**config.mk**
```make
export PLATFORM = asap7
export DESIGN_NAME = spm_serial_driver
export DESIGN_NICKNAME = d
export VERILOG_FILES = /design/src/rtl/spm_pkg.sv /design/src/rtl/spm_sipo_capture.sv /design/src/rtl/spm_serial_driver.sv
export SDC_FILE = /design/constraint.sdc
export NUM_CORES = 1
export LEC_CHECK = 0
export ABC_AREA = 1
export BUFFER_PORTS_ARGS = -buffer_cell BUFx2_ASAP7_75t_R
export CAP_MARGIN = 5
export CORE_MARGIN = 3
export CORE_UTILIZATION = 38
export CORNER = WC
export DETAILED_ROUTE_END_ITERATION = 12
export PLACE_DENSITY = 0.61
export SLEW_MARGIN = 15
export SYNTH_ARGS = -nofsm -noshare
export SYNTH_HDL_FRONTEND = slang
export SYNTH_HIERARCHICAL = 1
export SYNTH_MINIMUM_KEEP_SIZE = 0
export SYNTH_SLANG_ARGS = --single-unit
```
**constraint.sdc**
```tcl
# times in ps, capacitances in fF
create_clock -name clk -period 890 [get_ports clk]
set_input_delay 178 -clock clk [delete_from_list [all_inputs] [get_ports clk]]
set_output_delay 178 -clock clk [all_outputs]
set_load 0.5 [all_outputs]
```
**src/rtl/spm_pkg.sv**
```systemverilog
// Shared types and helpers for the serial-parallel multiplier driver.
package spm_pkg;

    typedef enum logic [2:0] {
        IDLE,
        CLEAR,
        SHIFT,
        DRAIN,
        DONE
    } spm_drv_state_t;

    // Wide enough to hold 2*SIZE, so a full product's worth of bits can be counted.
    function automatic int spm_cnt_w(input int size);
        return $clog2(2 * size + 1);
    endfunction

endpackage

```
**src/rtl/spm_sipo_capture.sv**
```systemverilog
// Serial-in parallel-out product register: collects 2*SIZE chain bits LSB-first,
// starting CHAIN_LAT cycles after the first multiplier bit enters the chain.
module spm_sipo_capture #(
    parameter int SIZE      = 32,
    parameter int CHAIN_LAT = 1
) (
    input  logic              clk,
    input  logic              rst,
    input  logic              start,
    input  logic              p_i,
    output logic [2*SIZE-1:0] prod,
    output logic              last,
    output logic              full
);
    import spm_pkg::*;

    localparam int CNT_W = spm_cnt_w(SIZE);

    logic [CHAIN_LAT:0] arm;
    logic               active;
    logic               cap_en;
    logic [CNT_W-1:0]   cap_cnt;

    // start marks the clear cycle, so arm[0] lines up with the first shifted y bit.
    assign cap_en = arm[CHAIN_LAT] || active;
    assign last   = cap_en && (cap_cnt == CNT_W'(2 * SIZE - 1));

    always_ff @(posedge clk) begin
        if (rst) begin
            arm     <= '0;
            active  <= 1'b0;
            cap_cnt <= '0;
            prod    <= '0;
            full    <= 1'b0;
        end else begin
            arm[0] <= start;
            for (int i = 1; i <= CHAIN_LAT; i++) begin
                arm[i] <= arm[i-1];
            end
            if (start) begin
                full <= 1'b0;
            end else if (last) begin
                full <= 1'b1;
            end
            if (cap_en) begin
                prod    <= {p_i, prod[2*SIZE-1:1]};
                cap_cnt <= last ? '0 : cap_cnt + 1'b1;
                active  <= !last;
            end
        end
    end

endmodule

```
**src/rtl/spm_serial_driver.sv**
```systemverilog
// Front/back end for the spm carry-save chain: parallel multiplicand, serial
// sign-extended multiplier, serial product collected into a 2*SIZE-bit result.
module spm_serial_driver #(
    parameter int SIZE      = 32,
    parameter int CHAIN_LAT = 1,
    parameter bit SIGNED    = 1'b1
) (
    input  logic              clk,
    input  logic              rst,
    input  logic              in_valid,
    output logic              in_ready,
    input  logic [SIZE-1:0]   mc,
    input  logic [SIZE-1:0]   mp,
    output logic [SIZE-1:0]   x_o,
    output logic              y_o,
    output logic              chain_clr,
    input  logic              p_i,
    output logic              out_valid,
    input  logic              out_ready,
    output logic [2*SIZE-1:0] prod
);
    import spm_pkg::*;

    localparam int CNT_W = spm_cnt_w(SIZE);

    spm_drv_state_t   state;
    spm_drv_state_t   state_n;
    logic [SIZE-1:0]  mpr;
    logic [CNT_W-1:0] cnt;
    logic             accept;
    logic             fill;
    logic             shift_last;
    logic             cap_last;
    logic             cap_full;

    assign accept     = in_valid && in_ready;
    assign fill       = SIGNED ? mpr[SIZE-1] : 1'b0;
    assign shift_last = (cnt == CNT_W'(2 * SIZE - 1));

    always_ff @(posedge clk) begin
        if (rst) begin
            state <= IDLE;
        end else begin
            state <= state_n;
        end
    end

    // Completion is driven by the capture side, so DRAIN naturally vanishes when CHAIN_LAT=0.
    always_comb begin
        state_n   = state;
        in_ready  = 1'b0;
        chain_clr = 1'b0;
        y_o       = 1'b0;
        out_valid = 1'b0;
        case (state)
            IDLE: begin
                in_ready = 1'b1;
                if (in_valid) begin
                    state_n = CLEAR;
                end
            end
            CLEAR: begin
                chain_clr = 1'b1;
                state_n   = SHIFT;
            end
            SHIFT: begin
                y_o = mpr[0];
                if (cap_last) begin
                    state_n = DONE;
                end else if (shift_last) begin
                    state_n = DRAIN;
                end
            end
            DRAIN: begin
                y_o = mpr[0];
                if (cap_last) begin
                    state_n = DONE;
                end
            end
            DONE: begin
                out_valid = cap_full;
                if (cap_full && out_ready) begin
                    state_n = IDLE;
                end
            end
            default: begin
                state_n = IDLE;
            end
        endcase
    end

    // After 2*SIZE shifts mpr is all extension bits, which DRAIN keeps feeding the chain.
    always_ff @(posedge clk) begin
        if (rst) begin
            x_o <= '0;
            mpr <= '0;
            cnt <= '0;
        end else begin
            if (accept) begin
                x_o <= mc;
                mpr <= mp;
            end
            if (state == CLEAR) begin
                cnt <= '0;
            end else if (state == SHIFT) begin
                mpr <= {fill, mpr[SIZE-1:1]};
                cnt <= cnt + 1'b1;
            end
        end
    end

    spm_sipo_capture #(
        .SIZE      (SIZE),
        .CHAIN_LAT (CHAIN_LAT)
    ) u_capture (
        .clk   (clk),
        .rst   (rst),
        .start (chain_clr),
        .p_i   (p_i),
        .prod  (prod),
        .last  (cap_last),
        .full  (cap_full)
    );

endmodule

```
# Word level (Yosys, flattened, before mapping)
# Cells that the tools add are included.
dict set report classes {
  add_sub_neg 2
  n_eq_ne 11
  muxes 14
  n_reduce_logical 10
}
# cell n
set op_table {}
lappend op_table {{$mux W32} 3}
lappend op_table {{$mux W3} 5}
lappend op_table {{$pmux W3 S5} 1}
lappend op_table {{$add A7 B1 Y7 const B} 2}
lappend op_table {{$eq A7 B6 Y1 const B} 2}
lappend op_table {{$mux W7} 1}
lappend op_table {{$eq A3 B2 Y1 const B} 2}
lappend op_table {{$ne A2 B2 Y1 const B} 3}
lappend op_table {{$reduce_or A2 Y1} 3}
lappend op_table {{$mux W1} 4}
lappend op_table {{$reduce_and A4 Y1} 1}
lappend op_table {{$eq A3 B1 Y1 const B} 1}
lappend op_table {{$eq A3 B3 Y1 const B} 1}
lappend op_table {{$logic_and A1 B1 Y1} 3}
lappend op_table {{$logic_not A3 Y1} 1}
lappend op_table {{$ne A3 B2 Y1 const B} 1}
lappend op_table {{$ne A2 B1 Y1 const B} 1}
lappend op_table {{$logic_not A1 Y1} 1}
lappend op_table {{$logic_or A1 B1 Y1} 1}
dict set report word_totals {
  regBits 149
  in_bits 69
  output_inout_bits 100
}

# Logic depth before layout (Yosys ltp)
# Gate-level depths: netlist of the first run.
dict set report depth {
  ltp_word 6
  mapped_depth 8
  depth_no_buf 8
}

# Modules after synthesis
# The synthesis of the first run kept the hierarchy.
# module instances cells_per_inst area_per_inst_um2 seq_area_each_um2
set modules_own_cells {}
lappend modules_own_cells {spm_serial_driver 1 389 50.651 21.578}
lappend modules_own_cells {spm_sipo_capture 1 332 44.177 21.870}

# Least setup slack after synthesis of the first run
# Ideal clock, no wire load.
dict set report synth_path {
  kind {input-to-reg}
  from {in rst}
  to {reg mpr[31]}
  arrival_time_ps 378.6
  path_slack_ps 483.2
  cell_stages 5
  n_path_buf 2
  cell_sequence {BUFx2 -> INVx1 -> BUFx2 -> OA21x2 -> OA21x2}
}
# element line_no
set synth_lines {}
lappend synth_lines {{start: declaration} spm_serial_driver.sv:9} ;# input logic rst,
lappend synth_lines {{end signal: assignment} spm_serial_driver.sv:101} ;# mpr <= mp;
lappend synth_lines {{end signal: assignment} spm_serial_driver.sv:106} ;# mpr <= {fill, mpr[SIZE-1:1]};
lappend synth_lines {{end: declaration} spm_serial_driver.sv:28} ;# logic [SIZE-1:0] mpr;

# Final worst setup path of the first run
dict set report layout_path {
  from {reg state[1]}
  to {out y_o}
}
dict set report layout_via {
  elab_chain_len 3
  elab_cells_between_ends 4
  classes_between {eq/ne: 2; mux: 1; reduce/logical: 1}
}
# element line_no
set layout_lines {}
lappend layout_lines {{start: declaration} spm_serial_driver.sv:26} ;# spm_drv_state_t state;
lappend layout_lines {{start signal: assignment} spm_serial_driver.sv:44} ;# state <= state_n;
lappend layout_lines {{$eq A3 B2 Y1} spm_serial_driver.sv:55} ;# case (state)
lappend layout_lines {{$reduce_or A2 Y1 (no line) *} --}
lappend layout_lines {{$mux W1 *} spm_serial_driver.sv:55}
lappend layout_lines {{end: declaration} spm_serial_driver.sv:15} ;# output logic y_o,
# Every way passes the cells marked *; elsewhere a longest branch is shown, timed or not.

==> results.md, run 1 <==
- Setup total negative slack: 0 ps
- Syn Std Cell Area: 94.83 sq um
- Top FF cell, synth: DFFHQNx1
- Clock H-tree levels: 4
- DR vias/cell: 6.251
- Switching Fraction: 29.57%
- Crit end category: output port
- Routing usage on M4: 3.944%
- Internal: 0.4256 mW
- Worst EP required: 712 ps
- Synth area leader: DFFHQNx1
- DRT antenna net count: 0
- Area of the core: 242.7 sq um
- Post-CTS Resized: 0
- Final Hold Fails: 0
- Area growth syn-to-layout: 18.31%
- Crit path time final: 571.6 ps
- DP Worst Slack: 306.4 ps
- IO Port Bufs: 168
- Flop pwr share: 38.4%
- Die Area: 475.1 sq um
- Drt total wl: 2.084 mm
- Clk buf depth: 2
- Clock sinks: 149
- Pin count of the biggest net entering global routing: 67
- Maximum vdd ir drop: 1514 uV
- Number of max-cap violations: 0
- Detailed Place HPWL: 1.512 mm
- Design Area, Final: 112.2 sq um
- Final Max Slew Viols: 0
- # setup viols final: 0
- Crit path cell chain: INVx1, NAND2x1, NOR2x1, BUFx2
- Leak: 1453 nW
- GR Util M3: 9.181%
- Fmax achieved: 1750 MHz
- Combinational power share: 32.1%
- Startpoint types: flip-flop
- Share of cells above drive strength 1: 47.89%
- Clock Skew: 8.342 ps
- Routability cong.: 0.5086
- RSZ-0062 raised after global routing: no
- Post-Synthesis Mean Instance Area: 0.1315 sq um
- Syn Inst Count: 721
- Overall die width: 21.80 microns
- Drt first pass iters: 4
- Crit path DAT: 394 ps
- Most frequent cell after synthesis: OA21x2
- Worst reg2reg path endpoint: x_o[27]
- # IOs: 169
- Hold-fix buffers, CTS: 0
- Post-CTS Setup Bufs: 0
- WL/cell: 2.103 microns
- NumNets Final: 933
- Ys Warns: 33
- Post-synthesis sequential area ratio: 45.82%
- Final period util: 64.22%
- CP Class: flip-flop to output port
- Crit Path Max Fanout: 5
- Clk slew on worst S/H paths: 24 ps
- Yosys cell types: 27
- Diode count: 0
- Pwr Density: 5405 nW/um^2
- First-pass GRT wire length: 3.158 mm
- Status: complete, no violations
- Setup slack, reg-to-reg: 346 ps
- Placed inst area: 105.5 sq um
- Final setup margin: 318.4 ps
- Synth top area cells: DFFHQNx1 46%, OA21x2 21%, INVx1 7.0%
- Starting density of the core: 39.08%
- GRT overflow: 0
- HP Class: flip-flop to flip-flop
- Most Used Layer, Global Route: M2
- CTS tree: done
- GR Util M2: 10.07%
- Asr flop ratio synth: 0%
- Worst Hold Path Cells: 1
- Clk pwr share: 29.5%
- Yosys top cell area share: 45.82%
- Net Sw Power: 0.1793 mW
- Root cell of the clock tree: BUFx4
- Cts bufs inserted: 17
- GRT Overall Usage: 5.194%
- Post-Synthesis Net Count: 790
- 1st-iter DRT viols: 168
- Reg2Reg Depth: 6
- Row cnt: 57
- Worst path max stage delay: 115 ps
- Yosys reg bits: 149
- Reg2Reg Launch Point: state[0]
- Slowest CP cell: DFFHQNx1
- Most common library cells after synthesis: 197 x OA21x2, 151 x INVx1, 149 x DFFHQNx1, 38 x AOI21x1, 34 x OR3x1
- Routed vias: 6195
- Hold Startpoint: u_capture/arm[0]
- Min-Delay Endpoint: u_capture/arm[1]
- Slew HR: 23.17%
- Die Ht: 21.80 microns
- Number of global-route vias before repair: 5687
- Worst slew pin tran: 245.9 ps
- Clock latency at the later pin of the worst-skew pair: 124 ps
- DRC errors left: 0
logic make-up (layout without fill, tap and decap cells):
kind of cell | after synthesis | after routing | synth area share (%)
compound gates | 273 | 273 | 31.53
buf+inv | 204 | 360 | 12.93
flops | 149 | 149 | 45.82
simple gates | 95 | 95 | 9.717
power by group through the flow:
stage                     clock network (mW)  registers, mW  logic [mW]
after floorplan                            0          0.237       0.168
after global placement                     0          0.239       0.199
after detailed placement                   0          0.239       0.199
after CTS                              0.182          0.233       0.199
after global routing                   0.187          0.234       0.209
final                                  0.179          0.233       0.195
flip-flops by register name, summed over array words and instances, names as in the netlist:
register,cells
u_capture/full,1
u_capture/cap_cnt,7
state,3
u_capture/arm,2
cnt,7
u_capture/active,1
u_capture/prod,64
mpr,32
x_o,32
layout by cell type, fill, tap and decap left out, types with 13 or more instances in the layout:
| master | count |
|---|---|
| OA21x2 | 197 |
| AOI21x1 | 38 |
| BUFx10 | 16 |
| DFFHQNx1 | 149 |
| NAND2x1 | 13 |
| AOI22x1 | 31 |
| BUFx2 | 173 |
| INVx1 | 149 |
| NOR2x1 | 22 |
| OR3x1 | 34 |
final cells by class:
type	count	area [sq um]
clock buffer	24	5.745
clock inverter	8	0.9914
fill	1265	130.5
inverter	154	6.853
multi-input combinational	368	39.12
sequential	149	43.45
tap	114	3.324
timing repair buffer	174	12.71
stage by stage:
stage	util [%]	power, mW	hold slack (ps)	instances
2_1_floorplan	-	0.4051	70.20	721
3_3_place_gp	43.46	0.4374	72.43	959
3_5_place_dp	43.46	0.4372	72.99	959
4_1_cts	46.23	0.6145	64.44	991
5_1_grt	46.23	0.6302	67.48	991
6_report	46.23	0.6064	65.01	991
how the worst max path moves through the flow:
stage,startpoint,to,depth (start not counted)
after floorplan,rst,mpr[31],5
after global placement,rst,u_capture/prod[2],5
after detailed placement,rst,u_capture/prod[8],5
after CTS,state[1],y_o,4
after global routing,state[1],y_o,4
final,state[1],y_o,4
layer usage:
layer | up-vias | routed length, microns
M7 | - | 0
M6 | 0 | 0
M5 | 0 | 155
M4 | 138 | 264
M3 | 254 | 897
M2 | 3189 | 767
M1 | 2614 | -
critical path: cells and delay by family, from the launching register on:
family                 cells  cell delay (ps)
DFF                        1              115
and+or+nand+nor            2               76
buffers and inverters      2               80
(Power assumes the default switching activity.)
==> inputs of run 2 (changes only) <==
==> constraint.sdc (replaced) <==
# times in ps, capacitances in fF
create_clock -name clk -period 550 [get_ports clk]
set_input_delay 110 -clock clk [delete_from_list [all_inputs] [get_ports clk]]
set_output_delay 110 -clock clk [all_outputs]
set_load 0.5 [all_outputs]
==> run 2 against run 1 <==
Utilization is 0.090 points higher. Worst hold slack got worse by 54 ps. First-iteration DRC count decreased by 24%. Count of clock-buffer cells in the layout shrank 1. Sequential share of layout area down 0.075 points.
==> results.md, run 2 (same netlist as run 1, synthesis figures left out) <==
- CTS tree: done
- Pin count of the biggest net entering global routing: 68 (+1.5%)
- Fill cells: 1278 (+1.0%)
- Flop pwr share: 39.7% (+1.3 points)
- M3 wire len: 871 microns (-2.9%)
- Starting density of the core: 39.08% (unchanged)
- Cts bufs inserted: 17 (unchanged)
- Inst Count DP: 964 (+0.52%)
- CP Class: flip-flop to output port
- Fmax achieved: 1955 MHz
- Overall die width: 21.80 microns (unchanged)
- DRT antenna net count: 0 (unchanged)
- Net Sw Power: 0.2905 mW (+62%)
- Diode count: 0 (unchanged)
- Worst EP required: 440 ps (-272 ps)
- Crit path DAT: 401 ps (+8 ps)
- Power Total: 0.9497 mW (+57%)
- Largest reg by FF count: u_capture/prod
- DRC errors left: 0 (unchanged)
- # setup viols final: 0 (unchanged)
- Leak: 1450 nW (-0.22%)
- Final period util: 92.99%
- Worst slew pin tran: 249.3 ps (+3.445 ps)
- DR WL M4: 263 microns (-0.38%)
- Die Area: 475.1 sq um (unchanged)
- First-pass GRT wire length: 3.176 mm (+0.57%)
- Drt first pass iters: 4 (unchanged)
- Root cell of the clock tree: BUFx4
- Commonest cells after routing, fill and taps aside: 197 x OA21x2, 173 x BUFx2, 149 x INVx1, 149 x DFFHQNx1, 38 x AOI21x1
- Area of the core: 242.7 sq um (unchanged)
- Biggest regs: u_capture/prod: 64 flops, mpr: 32 flops, x_o: 32 flops
- Clk pwr share: 26.8% (-2.7 points)
- Routability cong.: 0.5123 (+0.73%)
- Crit Path Max Fanout: 5 (unchanged)
- Switching Fraction: 30.59% (+1.0 points)
- Pwr Density: 8449 nW/um^2 (+56%)
- Hold_ws: 11.37 ps (-53.64 ps)
- Startpoint types: flip-flop
- DR vias/cell: 6.347 (+1.5%)
- Top layer in use: M5
- # IOs: 169 (unchanged)
- Share of cells above drive strength 1: 48.19% (+0.30 points)
- Maximum vdd ir drop: 2544 uV (+68%)
- Largest register FFs: 64 (unchanged)
- Core Util, Final: 46.32% (+0.090 points)
- Non-filler cells, final: 996 (+0.50%)
- Clock sinks: 149 (unchanged)
- Number of max-cap violations: 0 (unchanged)
- Internal: 0.6577 mW (+55%)
- Combinational power share: 33.6% (+1.5 points)
- Slew HR: 22.09% (-1.1 points)
- Post-CTS Resized: 0 (unchanged)
- Final Max Slew Viols: 0 (unchanged)
- Status: complete, no violations
- Routed vias: 6322 (+2.1%)
- GRT Overall Usage: 5.223% (+0.029 points)
- NumNets Final: 938 (+0.54%)
- GRT overflow: 0 (unchanged)
- WL/cell: 2.090 microns (-0.60%)
- Final Hold Fails: 0 (unchanged)
- Clk slew on worst S/H paths: 23 ps (about the same)
- M2 WL: 768 microns (+0.13%)
- Drt total wl: 2.082 mm (about the same)
- Reg2Reg Depth: 6 (unchanged)
- IO Port Bufs: 168 (unchanged)
- RSZ-0062 raised after global routing: no
- Crit path time final: 511.4 ps
- Number of global-route vias before repair: 5878 (+3.4%)
- Detailed Place HPWL: 1.519 mm (+0.44%)
- Crit end category: output port
- Post-CTS Setup Bufs: 0 (unchanged)
- Setup total negative slack: 0 ps (unchanged)
- 1st-iter DRT viols: 127 (-24%)
- Area growth syn-to-layout: 18.54%
- Worst Hold Path Cells: 2 (+1)
- HP Class: input port to flip-flop
- Clock latency at the later pin of the worst-skew pair: 123 ps (about the same)
- Die Ht: 21.80 microns (unchanged)
- Clk buf depth: 2 (unchanged)
- Clock H-tree levels: 4 (unchanged)
- Hold-fix buffers, CTS: 0 (unchanged)
- Clock Skew: 8.444 ps (+0.1018 ps)
- Commonest non-fill, non-tap cell in the layout: OA21x2
- Row cnt: 57 (unchanged)
==> run 2: cell types whose count changed in the layout (fill, tap and decap cells not counted), moves of 2 or more <==
cell	before	now
BUFx24	5	2
BUFx6f	0	3
BUFx5	0	2
INVx5	1	3
INVx6	3	1
==> run 2: final timing paths <==
kind / from / endpoint / slack [ps]
setup / recovery: state[1] / y_o / 39
hold / removal: rst / u_capture/arm[1] / 11
setup reg to reg: state[0] / mpr[4] / 94
hold reg to reg: u_capture/arm[0] / u_capture/arm[1] / 72
==> run 2: final cells by class <==
| type | instances | area [sq um] | area share (%) |
|---|---|---|---|
| clock inverter | 9 | 1.560 | 1.388 |
| sequential | 149 | 43.45 | 38.65 |
| tap | 114 | 3.324 | 2.957 |
| inverter | 154 | 6.853 | 6.096 |
| clock buffer | 23 | 4.709 | 4.189 |
| timing repair buffer | 179 | 13.40 | 11.92 |
| multi-input combinational | 368 | 39.12 | 34.80 |
==> run 2: through the flow <==
| step | area, sq um | worst slack, ps |
|---|---|---|
| finish | 112.4 | 38.55 |
| global placement | 106.1 | 106.3 |
| detailed placement | 106.1 | 102.9 |
| CTS | 112.4 | 32.13 |
| floorplan | 94.83 | 185.0 |
| global route | 112.4 | 18.92 |
==> run 2: critical path, cell delays in order, from the launching register on <==
cell      delay, ps
DFFHQNx1        114
INVx1            46
NAND2x1          52
NOR2x1           32
BUFx2            35
==> run 2: per-layer routing <==
metal	vias up	GRT usage [%]
M7	-	0
M6	0	0
M5	0	2.927
M4	142	3.920
M3	271	9.022
M2	3285	10.12
M1	2624	-
==> run 2: power by group through the flow <==
| stage | clock [mW] | combinational (mW) | sequential (mW) |
|---|---|---|---|
| floorplan | 0 | 0.272 | 0.383 |
| global placement | 0 | 0.324 | 0.386 |
| detailed placement | 0 | 0.324 | 0.386 |
| CTS | 0.259 | 0.326 | 0.377 |
| global route | 0.267 | 0.342 | 0.379 |
| finish | 0.254 | 0.319 | 0.377 |
==> inputs of run 3 (changes only) <==
--- a/config.mk
+++ b/config.mk
@@ -11,6 +11,7 @@
 export CORE_MARGIN = 3
 export CORE_UTILIZATION = 38
 export CORNER = WC
+export CTS_BUF_LIST = BUFx4_ASAP7_75t_R
 export DETAILED_ROUTE_END_ITERATION = 12
 export PLACE_DENSITY = 0.61
 export SLEW_MARGIN = 15
==> run 3 against run 2 <==
Power is 10% lower. First-iteration DRC count is 11% higher. Clock skew is 0.29 ps higher. Largest power group unchanged.
==> results.md, run 3 (same netlist as run 1, synthesis figures left out) <==
- Root cell of the clock tree: BUFx4
- Share of cells above drive strength 1: 48.19% (unchanged)
- GRT overflow: 0 (unchanged)
- Drt total wl: 2.079 mm (-0.14%)
- GR Util M2: 10.09% (-0.029 points)
- HP Class: input port to flip-flop
- Leak: 1388 nW (-4.3%)
- Placed inst area: 106.1 sq um (unchanged)
- DRT antenna net count: 0 (unchanged)
- Fmax achieved: 1993 MHz (+1.9%)
- Commonest cells after routing, fill and taps aside: 197 x OA21x2, 171 x BUFx2, 149 x INVx1, 149 x DFFHQNx1, 38 x AOI21x1
- Clk slew on worst S/H paths: 37 ps (+14 ps)
- Row cnt: 57 (unchanged)
- Slowest CP cell: DFFHQNx1
- Crit path DAT: 392 ps (-10 ps)
- Slew HR: 22.96% (+0.86 points)
- Worst slew pin tran: 246.5 ps (-2.766 ps)
- DR WL M4: 262 microns (-0.38%)
- Hold-fix buffers, CTS: 0 (unchanged)
- Post-CTS Resized: 0 (unchanged)
- Startpoint types: flip-flop
- Largest register FFs: 64 (unchanged)
- RSZ-0062 raised after global routing: no
- Die Area: 475.1 sq um (unchanged)
- Overall die width: 21.80 microns (unchanged)
- Clock latency at the later pin of the worst-skew pair: 111 ps (-12 ps)
- Number of global-route vias before repair: 5888 (+0.17%)
- Largest reg by FF count: u_capture/prod
- IO Port Bufs: 168 (unchanged)
- Routing usage on M4: 3.944% (+0.024 points)
- Final Max Slew Viols: 0 (unchanged)
- NumNets Final: 938 (unchanged)
- 1st-iter DRT viols: 141 (+11%)
- Starting density of the core: 39.08% (unchanged)
- CP Class: flip-flop to output port
- Area growth syn-to-layout: 15.93%
- Commonest non-fill, non-tap cell in the layout: OA21x2
- DR vias/cell: 6.345 (about the same)
- Most Used Layer, Global Route: M2
- M3 wire len: 867 microns (-0.46%)
- Worst EP required: 440 ps (about the same)
- Post-CTS Setup Bufs: 0 (unchanged)
- Routability cong.: 0.5123 (unchanged)
- CTS tree: done
- Design Area, Final: 109.9 sq um (-2.2%)
- Pin count of the biggest net entering global routing: 68 (unchanged)
- Pwr Density: 7744 nW/um^2 (-8.3%)
- Cts bufs inserted: 17 (unchanged)
- GR Util M3: 8.960% (-0.061 points)
- Final period util: 91.23% (-1.8 points)
- Clk buf depth: 2 (unchanged)
- Setup total negative slack: 0 ps (unchanged)
- Worst path max stage delay: 118 ps (+5 ps)
- Maximum vdd ir drop: 2040 uV (-20%)
- Diode count: 0 (unchanged)
- M2 WL: 771 microns (+0.39%)
- Crit path cell chain: INVx1, NAND2x1, NOR2x1, BUFx2
- Number of max-cap violations: 0 (unchanged)
- Die Ht: 21.80 microns (unchanged)
- Final Hold Fails: 0 (unchanged)
- Crit path time final: 501.7 ps (-9.707 ps)
- Power Total: 0.8514 mW (-10%)
- First-pass GRT wire length: 3.162 mm (-0.44%)
- Clock sinks: 149 (unchanged)
- GRT Overall Usage: 5.199% (-0.024 points)
- WL/cell: 2.087 microns (-0.14%)
- Detailed Place HPWL: 1.519 mm (unchanged)
- Biggest regs: u_capture/prod: 64 flops, mpr: 32 flops, x_o: 32 flops
- Crit Path Max Fanout: 5 (unchanged)
- Routed vias: 6320 (-0.032%)
- Drt first pass iters: 4 (unchanged)
- Worst path top cell family by delay: flip-flops
- DRC errors left: 0 (unchanged)
- # setup viols final: 0 (unchanged)
- Clock H-tree levels: 4 (unchanged)
- Buffers plus inverters on the worst setup path: 2 (unchanged)
- Status: complete, no violations
- Clock Skew: 8.730 ps (+0.2864 ps)
- Area of the core: 242.7 sq um (unchanged)
- # IOs: 169 (unchanged)
- Crit end category: output port
[run 3: cell count changes in the layout (fill, tap and decap cells not counted)]
cell | previous run | this run
BUFx4 | 1 | 19
BUFx2 | 173 | 171
BUFx4f | 1 | 0
INVx2 | 2 | 4
BUFx24 | 2 | 0
INVx4 | 0 | 2
BUFx10 | 17 | 0
[run 3: stage by stage]
stage	utilization, %	setup WS, ps	hold slack (ps)	std cells
after global placement	43.74	106.3	76.29	964
final	45.30	48.26	20.61	996
after floorplan	-	185.0	70.20	721
after detailed placement	43.74	102.9	71.94	964
after CTS	45.30	40.74	14.70	996
after global routing	45.30	25.51	10.43	996
[run 3: path summary, 6_finish.rpt]
check	startpoint	end	slack, ps	depth (start not counted)
setup / recovery	state[1]	y_o	48	4
hold / removal	rst	u_capture/arm[1]	21	2
setup reg to reg	state[0]	mpr[9]	88	6
hold reg to reg	u_capture/arm[0]	u_capture/arm[1]	71	1
[run 3: per-layer routing]
| layer | up-vias | share of wire (%) |
|---|---|---|
| M1 | 2624 | - |
| M2 | 3299 | 37 |
| M3 | 254 | 42 |
| M4 | 143 | 13 |
| M5 | 0 | 8.5 |
| M6 | 0 | 0 |
| M7 | - | 0 |
[run 3: worst register-to-register path, stage delays in order, from the launching register on]
cell	delay (ps)
DFFHQNx1	124
NAND2x2	49
NOR2x2	26
AND2x4	51
BUFx5	88
OR3x1	80
AOI21x1	19
[run 3: cell type report]
class | instances | area [sq um]
clock buffer | 19 | 1.939
clock inverter | 13 | 1.852
fill | 1284 | 132.7
inverter | 154 | 6.853
multi-input combinational | 368 | 39.12
sequential | 149 | 43.45
tap | 114 | 3.324
timing repair buffer | 179 | 13.40
[run 3: report_power, final]
part	leakage, nW	internal (mW)	switching [mW]
combinational	941	0.154	0.163
sequential	396	0.353	0.0213
clock	51.3	0.0592	0.0993
total	1390	0.566	0.284
